### config.mk
export PLATFORM = asap7
export DESIGN_NAME = vga2tmds_encoder
export DESIGN_NICKNAME = d
export VERILOG_FILES = /design/src/rtl/tmds_pkg.sv /design/src/rtl/tmds_channel_encoder.sv /design/src/rtl/vga2tmds_encoder.sv
export SDC_FILE = /design/constraint.sdc
export NUM_CORES = 1
export LEC_CHECK = 0
export BUFFER_PORTS_ARGS = -buffer_cell BUFx4_ASAP7_75t_R
export CORE_ASPECT_RATIO = 1.1
export CORE_UTILIZATION = 35
export CORNER = BC
export DETAILED_ROUTE_END_ITERATION = 8
export PLACE_DENSITY_LB_ADDON = 0.3
export SYNTH_ARGS = -nofsm -noshare
export SYNTH_HDL_FRONTEND = slang
export SYNTH_SLANG_ARGS = --single-unit
### constraint.sdc
# times in ps, capacitances in fF
create_clock -name clk_pixel -period 520 [get_ports clk_pixel]
set_clock_uncertainty 10 [all_clocks]
set_input_delay 0 -clock clk_pixel [delete_from_list [all_inputs] [get_ports clk_pixel]]
set_output_delay 0 -clock clk_pixel [all_outputs]
set_load 0.5 [all_outputs]
### src/rtl/tmds_pkg.sv
// Shared TMDS constants and helpers: control codes, depth expansion and ones count.
package tmds_pkg;

  localparam logic [9:0] CTRL_00    = 10'b1101010100;
  localparam logic [9:0] CTRL_01    = 10'b0010101011;
  localparam logic [9:0] CTRL_10    = 10'b0101010100;
  localparam logic [9:0] CTRL_11    = 10'b1010101011;
  localparam logic [9:0] RESET_CODE = CTRL_00;

  // v holds the colour value right-aligned; its MSB-first bit pattern is repeated into 8 bits.
  function automatic logic [7:0] expand_depth(input logic [7:0] v, input int depth);
    logic [7:0] r;
    int src;
    int dst;
    r = '0;
    for (int i = 0; i < 8; i++) begin
      src = depth - 1 - (i % depth);
      dst = 7 - i;
      r[dst[2:0]] = v[src[2:0]];
    end
    return r;
  endfunction

  function automatic logic [3:0] ones8(input logic [7:0] x);
    logic [3:0] n;
    n = '0;
    for (int i = 0; i < 8; i++) begin
      n = n + {3'b000, x[i]};
    end
    return n;
  endfunction

endpackage

### src/rtl/tmds_channel_encoder.sv
// One TMDS channel: transition-minimising stage A, DC-balancing stage B with its
// running disparity counter, and control-code insertion while blanked.
module tmds_channel_encoder
  import tmds_pkg::*;
(
  input  logic       clk_pixel,
  input  logic       reset,
  input  logic [7:0] data,
  input  logic [1:0] c,
  input  logic       blank,
  output logic [9:0] out
);

  function automatic logic [8:0] stage_a(input logic [7:0] d);
    logic [3:0] n;
    logic       use_xnor;
    logic [8:0] q;
    n        = ones8(d);
    use_xnor = (n > 4'd4) || ((n == 4'd4) && !d[0]);
    q        = '0;
    q[0]     = d[0];
    for (int i = 1; i < 8; i++) begin
      q[i] = use_xnor ? ~(q[i-1] ^ d[i]) : (q[i-1] ^ d[i]);
    end
    q[8] = ~use_xnor;
    return q;
  endfunction

  logic [8:0]        qm_q;
  logic [1:0]        c_q;
  logic              blank_q;
  logic [9:0]        out_q, out_d;
  logic signed [5:0] cnt_q, cnt_d;

  logic [3:0]        n1_b;
  logic signed [5:0] diff_b;     // N1 - N0 of q_m[7:0]
  logic signed [5:0] two_q8_b;
  logic signed [5:0] two_nq8_b;

  assign n1_b      = ones8(qm_q[7:0]);
  assign diff_b    = $signed({1'b0, n1_b, 1'b0}) - 6'sd8;
  assign two_q8_b  = $signed({3'b000, qm_q[8], 1'b0});
  assign two_nq8_b = $signed({3'b000, ~qm_q[8], 1'b0});

  always_comb begin
    out_d = RESET_CODE;
    cnt_d = cnt_q;
    if (blank_q) begin
      cnt_d = 6'sd0;
      unique case (c_q)
        2'b00:   out_d = CTRL_00;
        2'b01:   out_d = CTRL_01;
        2'b10:   out_d = CTRL_10;
        default: out_d = CTRL_11;
      endcase
    end else if ((cnt_q == 6'sd0) || (diff_b == 6'sd0)) begin
      out_d = {~qm_q[8], qm_q[8], qm_q[8] ? qm_q[7:0] : ~qm_q[7:0]};
      cnt_d = qm_q[8] ? (cnt_q + diff_b) : (cnt_q - diff_b);
    end else if (((cnt_q > 6'sd0) && (diff_b > 6'sd0)) ||
                 ((cnt_q < 6'sd0) && (diff_b < 6'sd0))) begin
      out_d = {1'b1, qm_q[8], ~qm_q[7:0]};
      cnt_d = cnt_q + two_q8_b - diff_b;
    end else begin
      out_d = {1'b0, qm_q[8], qm_q[7:0]};
      cnt_d = cnt_q + diff_b - two_nq8_b;
    end
  end

  // Reset leaves stage A looking blanked so no half-encoded word leaks out afterwards.
  always_ff @(posedge clk_pixel) begin
    if (reset) begin
      qm_q    <= '0;
      c_q     <= 2'b00;
      blank_q <= 1'b1;
      out_q   <= RESET_CODE;
      cnt_q   <= 6'sd0;
    end else begin
      qm_q    <= stage_a(data);
      c_q     <= c;
      blank_q <= blank;
      out_q   <= out_d;
      cnt_q   <= cnt_d;
    end
  end

  assign out = out_q;

endmodule

### src/rtl/vga2tmds_encoder.sv
// VGA RGB of 1..8 bits per colour to three TMDS words per pixel; optional input
// register, depth expansion and blank polarity normalisation ahead of the channel encoders.
module vga2tmds_encoder
  import tmds_pkg::*;
#(
  parameter int C_depth             = 3,
  parameter int C_register_input    = 1,
  parameter int C_blank_active_high = 1
) (
  input  logic               clk_pixel,
  input  logic               reset,
  input  logic [C_depth-1:0] in_red,
  input  logic [C_depth-1:0] in_green,
  input  logic [C_depth-1:0] in_blue,
  input  logic               in_hsync,
  input  logic               in_vsync,
  input  logic               in_blank,
  output logic [9:0]         out_red,
  output logic [9:0]         out_green,
  output logic [9:0]         out_blue
);

  logic               blank_norm;
  logic [C_depth-1:0] red_s, green_s, blue_s;
  logic               hsync_s, vsync_s, blank_s;

  assign blank_norm = (C_blank_active_high != 0) ? in_blank : ~in_blank;

  generate
    if (C_register_input != 0) begin : g_in_reg
      logic [C_depth-1:0] red_q, green_q, blue_q;
      logic               hsync_q, vsync_q, blank_q;

      always_ff @(posedge clk_pixel) begin
        if (reset) begin
          red_q   <= '0;
          green_q <= '0;
          blue_q  <= '0;
          hsync_q <= 1'b0;
          vsync_q <= 1'b0;
          blank_q <= 1'b1;
        end else begin
          red_q   <= in_red;
          green_q <= in_green;
          blue_q  <= in_blue;
          hsync_q <= in_hsync;
          vsync_q <= in_vsync;
          blank_q <= blank_norm;
        end
      end

      assign red_s   = red_q;
      assign green_s = green_q;
      assign blue_s  = blue_q;
      assign hsync_s = hsync_q;
      assign vsync_s = vsync_q;
      assign blank_s = blank_q;
    end else begin : g_in_direct
      assign red_s   = in_red;
      assign green_s = in_green;
      assign blue_s  = in_blue;
      assign hsync_s = in_hsync;
      assign vsync_s = in_vsync;
      assign blank_s = blank_norm;
    end
  endgenerate

  logic [7:0] red_w, green_w, blue_w;
  logic [7:0] chan_data [3];
  logic [1:0] chan_ctrl [3];
  logic [9:0] chan_out  [3];

  // Channel index follows TMDS numbering: 0 blue (carries syncs), 1 green, 2 red.
  always_comb begin
    red_w                  = '0;
    green_w                = '0;
    blue_w                 = '0;
    red_w[C_depth-1:0]     = red_s;
    green_w[C_depth-1:0]   = green_s;
    blue_w[C_depth-1:0]    = blue_s;
    chan_data[0]           = expand_depth(blue_w, C_depth);
    chan_data[1]           = expand_depth(green_w, C_depth);
    chan_data[2]           = expand_depth(red_w, C_depth);
    chan_ctrl[0]           = {vsync_s, hsync_s};
    chan_ctrl[1]           = 2'b00;
    chan_ctrl[2]           = 2'b00;
  end

  generate
    for (genvar gi = 0; gi < 3; gi++) begin : g_chan
      tmds_channel_encoder u_enc (
        .clk_pixel (clk_pixel),
        .reset     (reset),
        .data      (chan_data[gi]),
        .c         (chan_ctrl[gi]),
        .blank     (blank_s),
        .out       (chan_out[gi])
      );
    end
  endgenerate

  assign out_blue  = chan_out[0];
  assign out_green = chan_out[1];
  assign out_red   = chan_out[2];

endmodule
### Yosys cells after proc, flatten, opt, wreduce, memory -nomap -nowiden

Index checks and enable logic that the tools add are counted.
Widths: inputs -> output; s select.

* word-level logic and storage cells: 218
* input bits: 14
* bits in registers: 90
* output and inout bits: 30

* $add $sub $neg: 60
* muxes and demuxes: 41
* bitwise logic cells: 51
* reductions and logical operators: 29
* eq/ne operators: 5
* $lt $le $gt $ge: 15

Operators with widths (count)
* $add 4x1->4: 36
* $mux 10: 7
* $mux 6: 9
* $gt 6x1->1 const B: 6
* $logic_not 6->1: 6
* $lt 6x1->1 const B: 6
* $sub 6x6->6: 6
* $pmux 10 s3: 1
* $not 1->1: 27
* $mux 8: 3
* $not 8->8: 3
* $mux 1: 21
* $xor 1x1->1: 21
* $add 6x3->6: 3
* $add 6x6->6: 3
* $sub 5x4->6 const B: 3
* $sub 6x3->6: 3
* $add 1x1->2: 6
* $eq 4x3->1 const B: 3
* $gt 4x3->1 const B: 3
* $logic_and 1x1->1: 9
* $logic_or 1x1->1: 9
* $logic_not 1->1: 3
* $eq 2x1->1 const B: 1
* 3 further kinds: 3

### Logic depth before layout (Yosys ltp)

* depth after elaboration: 29
* mapped depth: 22
* mapped depth without buffers: 19

### Modules after synthesis

A second synthesis with hierarchy kept.

* cells, all modules: 735
* area, all modules: 97.715 um^2

Modules (own cells, without submodules)
* tmds_channel_encoder at g_chan[0].u_enc: cells each 231, seq. area each 7.873 um^2, area an instance 30.822 um^2, instances 1
* tmds_channel_encoder at g_chan[2].u_enc: cells each 235, seq. area each 7.873 um^2, area an instance 30.560 um^2, instances 1
* tmds_channel_encoder at g_chan[1].u_enc: cells each 230, seq. area each 7.873 um^2, area an instance 30.268 um^2, instances 1
* vga2tmds_encoder: cells each 39, seq. area each 3.499 um^2, area an instance 6.065 um^2, instances 1

### Worst setup path after synthesis

Ideal clock, no wire load.

* kind: reg-to-reg
* start point: register g_chan[0].u_enc.qm_q[7]
* end point: register g_chan[0].u_enc.cnt_q[5]
* data arrival time: 550.6 ps
* stages on the path, launching flop included: 19
* data required time: 494.6 ps
* period minus slack after synthesis: 576.0 ps
* buffers on the path: 1
* library setup time: 15.4 ps
* setup slack: -56.0 ps
* cells stage by stage: DFFHQNx1 -> BUFx3 -> XOR2x2 -> FAx1 -> INVx1 -> FAx1 -> INVx1 -> FAx1 -> NOR2x1 -> FAx1 -> INVx1 -> FAx1 -> AND4x1 -> NAND2x1 -> OR3x1 -> OAI21x1 -> XNOR2x2 -> OAI22x1 -> AO32x1

* longest elaborated chain between the ends: 7
* elaborated cells on any way between the ends: 16
* those cells by class: add/sub (6); order compare (2); mux (3); reduce/logical (5)

RTL lines
* from (decl): line tmds_channel_encoder.sv:29 `logic [8:0] qm_q;`
* from (signal assigned): line tmds_channel_encoder.sv:78 `qm_q <= stage_a(data);`
* $add 4x1->4 (*): line tmds_pkg.sv:28 `n = n + {3'b000, x[i]};`
* $sub 5x4->6 (*): line tmds_channel_encoder.sv:41 `assign diff_b = $signed({1'b0, n1_b, 1'b0}) - 6'sd8;`
* branches (longest 4 deep; another with $add 6x6->6)
* $mux 6 (*): line tmds_channel_encoder.sv:56 `end else if ((cnt_q == 6'sd0) || (diff_b == 6'sd0)) begin`
* to (signal assigned): line tmds_channel_encoder.sv:82 `cnt_q <= cnt_d;`
* to (decl): line tmds_channel_encoder.sv:33 `logic signed [5:0] cnt_q, cnt_d;`

Mark *: on every way between the ends.
A chain may end at the register's enable or synchronous reset.

### Worst setup path in the final report

Ends and elaborated chain as after synthesis.

==> impl_metrics.env <==
export IMPL_clock_sinks=78
export IMPL_numCtsBuffers=9
export IMPL_worstRegToRegCells=19
export IMPL_clkLatencyLatePin_ps=48
export IMPL_fin_nets=780
export IMPL_wl_m3_um=777
export IMPL_synth_top_area_frac=0.2821
export IMPL_wl_m4_um=80
export IMPL_whs_ps=4.097
export IMPL_outcome="finished, final reports clean"
export IMPL_final_antenna_net_count=0
export IMPL_critPathArrivalTime_ps=547
export IMPL_synth_sequential_area_ratio=0.2821
export IMPL_synth_cell_type_count=49
export IMPL_drive_above_1_share=0.4408
export IMPL_clk_pin_slew_worst_paths_ps=19
export IMPL_htreeDepth=3
export IMPL_final_instance_count_excl_fill=851
export IMPL_synth_area_um2=80.63
export IMPL_fmax_mhz=1931
export IMPL_synth_nets=677
export IMPL_fp_dieW_um=16.47
export IMPL_areaGrowthSynthToFinish_pct=16.29
export IMPL_syn_inst=627
export IMPL_die_area_um2=295.1
export IMPL_drt_wl_total_um=1399
export IMPL_leakage_nw=65.52
export IMPL_crit_slowest_cell="FAx1"
export IMPL_cp_common_cell="FAx1"
export IMPL_cts_resized=0
export IMPL_drc=0
export IMPL_power_density_nw_per_um2=8880
export IMPL_cpPeakStageDelay_ps=51
export IMPL_yosys_warnings=1
export IMPL_drv_slew=0
export IMPL_hold_path_class="primary input to flip-flop"
export IMPL_m2_length_um=503
export IMPL_fillers=1055
export IMPL_maxCapViolCount=0
export IMPL_grt_pass1_wl_um=2333
export IMPL_worst_setup_path_type="flip-flop to flip-flop"
export IMPL_dp_cells=776
export IMPL_setup_viol=0
export IMPL_async_flop_share=0
export IMPL_place_hpwl_um=1110
export IMPL_ir_worst_vdd_uv=2389
export IMPL_core_area_um2=225.8
export IMPL_cp_top_family="adder cells"
export IMPL_relSlewSlack=0.6304
export IMPL_startpoint_type="flip-flop"
export IMPL_ios=44
export IMPL_final_util=0.4153
export IMPL_via_per_inst=6.115
export IMPL_cts_root_buf="BUFx4"
export IMPL_tightest_slew_ps=118.3
export IMPL_start_util=0.3571
export IMPL_hold_viol=0
export IMPL_fp_row_count=58
export IMPL_cts_buffer_depth=2
export IMPL_crit_buf_inv=3
export IMPL_grt_util_all_layers=0.06026
export IMPL_crit_path_end_kind="flip-flop"
export IMPL_fin_crit_sh=0.9960
export IMPL_required_ps=549
export IMPL_path_max_fanout=5
export IMPL_rsz0062_at_grt="yes"
export IMPL_wire_per_inst_um=1.644
export IMPL_synth_area_leaders="DFFHQNx1 (28%), FAx1 (9.1%), XNOR2x2 (8.2%), INVx1 (5.6%), AND2x2 (4.6%)"
export IMPL_ys_ff_latch=78
export IMPL_mostFrequentLayoutCells="INVx1 (103), DFFHQNx1 (77), BUFx2 (53)"
export IMPL_mostFrequentLayoutCell="INVx1"
export IMPL_first_iter_violations=122
export IMPL_grt_overflow=0
export IMPL_crit_chain="XOR2x2 -> FAx1 -> INVx1 -> FAx1 -> INVx1 -> FAx1 -> OR3x1 -> AND3x1 -> NOR2x1 -> FAx1 -> INVx1 -> FAx1 -> AND4x2 -> NAND2x1 -> OR3x1 -> OAI21x1 -> XNOR2x2 -> OAI22x1 -> AO32x1"
export IMPL_io_buffer_count=43
export IMPL_dp_slack_ps=-39.71
export IMPL_grt_pass1_vias=5120
export IMPL_diodes=0
export IMPL_worstSetupPathDepth=19
export IMPL_synth_largest_area_cell="DFFHQNx1"
export IMPL_vias=5204
export IMPL_synth_ff_type="DFFHQNx1"
export IMPL_gp_congestion=0.6038
export IMPL_avgSynthCellArea_um2=0.1286
export IMPL_final_cell_area_um2=93.76
export IMPL_grt_max_degree=27
export IMPL_dr_pass1_iters=4
export IMPL_final_min_clock_period_ps=517.9
export IMPL_cts_tree="built"
export IMPL_whs_path_depth=6
export IMPL_place_area_um2=87.22
export IMPL_die_h_um=17.92
export IMPL_worst_slack_ps=2.085
==> metal layers <==
| metal | part of all wire | vias up | global-route usage |
|---|---|---|---|
| M7 | 0 | - | 0 |
| M6 | 0 | 0 | 0 |
| M5 | 0.026 | 0 | 0.01771 |
| M4 | 0.057 | 38 | 0.01355 |
| M3 | 0.56 | 212 | 0.1330 |
| M2 | 0.36 | 2860 | 0.1265 |
| M1 | - | 2094 | - |
==> power by group <==
group	internal, mW	leakage [nW]	total, mW	switching [mW]
logic	0.210	51.6	0.401	0.191
clock network	0.0986	1.82	0.181	0.0827
registers	0.238	12.1	0.250	0.0126
==> stage by stage <==
stage	setup TNS (ps)	total power [mW]
after global routing	-16.96	0.8597
after floorplan	-94.00	0.6038
final	0	0.8326
after global placement	-69.46	0.6415
after detailed placement	-114.2	0.6443
after CTS	0	0.8344
==> state kept, by name, indices dropped and copies added, names as in the netlist <==
signal,cells
g_chan.u_enc.out,27
g_chan.u_enc.qm_q,21
g_chan.u_enc.cnt_q,15
blue_s,3
g_in_reg.green_q,3
g_in_reg.red_q,3
g_chan.u_enc.c_q,2
blank_s,1
g_chan.u_enc.blank_q,1
g_in_reg.hsync_q,1
g_in_reg.vsync_q,1
==> tightest hold or removal path: cells and delay by family <==
kind	cells	cell delay, ps
simple gates	1	12
buf+inv	5	63
==> timing repair <==
action | 4_1_cts | 5_1_grt
pin swaps | 2 | 4
gates cloned | 0 | 0
hold buffers | 52 | 0
setup buffers | 4 | 3
endpoints found under the hold margin | 34 | 0
setup endpoints to repair | 4 | 10
==> cell usage after synthesis, types with 2 or more instances <==
| cell | number |
|---|---|
| AND4x1 | 5 |
| NOR3x1 | 2 |
| AO221x1 | 4 |
| OR3x2 | 3 |
| INVx3 | 2 |
| DFFHQNx1 | 78 |
| XNOR2x1 | 12 |
| BUFx6f | 10 |
| OA31x2 | 2 |
| NOR2x1 | 38 |
| OAI21x1 | 14 |
| XOR2x2 | 17 |
| OR2x2 | 16 |
| OA21x2 | 20 |
| BUFx3 | 4 |
| OR4x1 | 7 |
| AND3x1 | 8 |
| NAND2x1 | 35 |
| NAND2x2 | 3 |
| AO32x1 | 6 |
| OA22x2 | 2 |
| OA211x2 | 11 |
| OR3x1 | 15 |
| AOI21x1 | 7 |
| INVx1 | 103 |
| NOR2x2 | 3 |
| XNOR2x2 | 41 |
| BUFx2 | 19 |
| NAND3x1 | 2 |
| FAx1 | 36 |
| AO22x1 | 8 |
| AND2x2 | 42 |
| OAI22x1 | 2 |
| OA33x2 | 2 |
| AO21x1 | 26 |
| MAJx2 | 9 |
==> layout make-up <==
cell class	instances	area, um^2	share of cell area
multi-input combinational	409	49.85	0.5316
timing repair buffer	126	10.89	0.1162
sequential	78	22.76	0.2427
tap	116	3.383	0.03608
clock inverter	3	0.2479	0.002643
clock buffer	13	1.895	0.02021
inverter	106	4.739	0.05054
==> logic make-up after synthesis <==
| group | share of synthesized area |
|---|---|
| AND/OR/NAND/NOR | 0.2112 |
| AO/OA/AOI/OAI | 0.1575 |
| buffers and inverters | 0.09982 |
| XOR/XNOR | 0.1436 |
| adder cells (fa/ha/maj) | 0.1058 |
| flip-flops | 0.2821 |
==> final timing paths <==
kind	start	endpoint	slack [ps]
max	g_chan[0].u_enc.qm_q[7]	g_chan[0].u_enc.cnt_q[5]	2
min	in_red[2]	g_in_reg.red_q[2]	4
max reg2reg	g_chan[0].u_enc.qm_q[7]	g_chan[0].u_enc.cnt_q[5]	2
min reg2reg	blank_s	g_chan[2].u_enc.blank_q	21
Power figures use the tool's default switching activity.
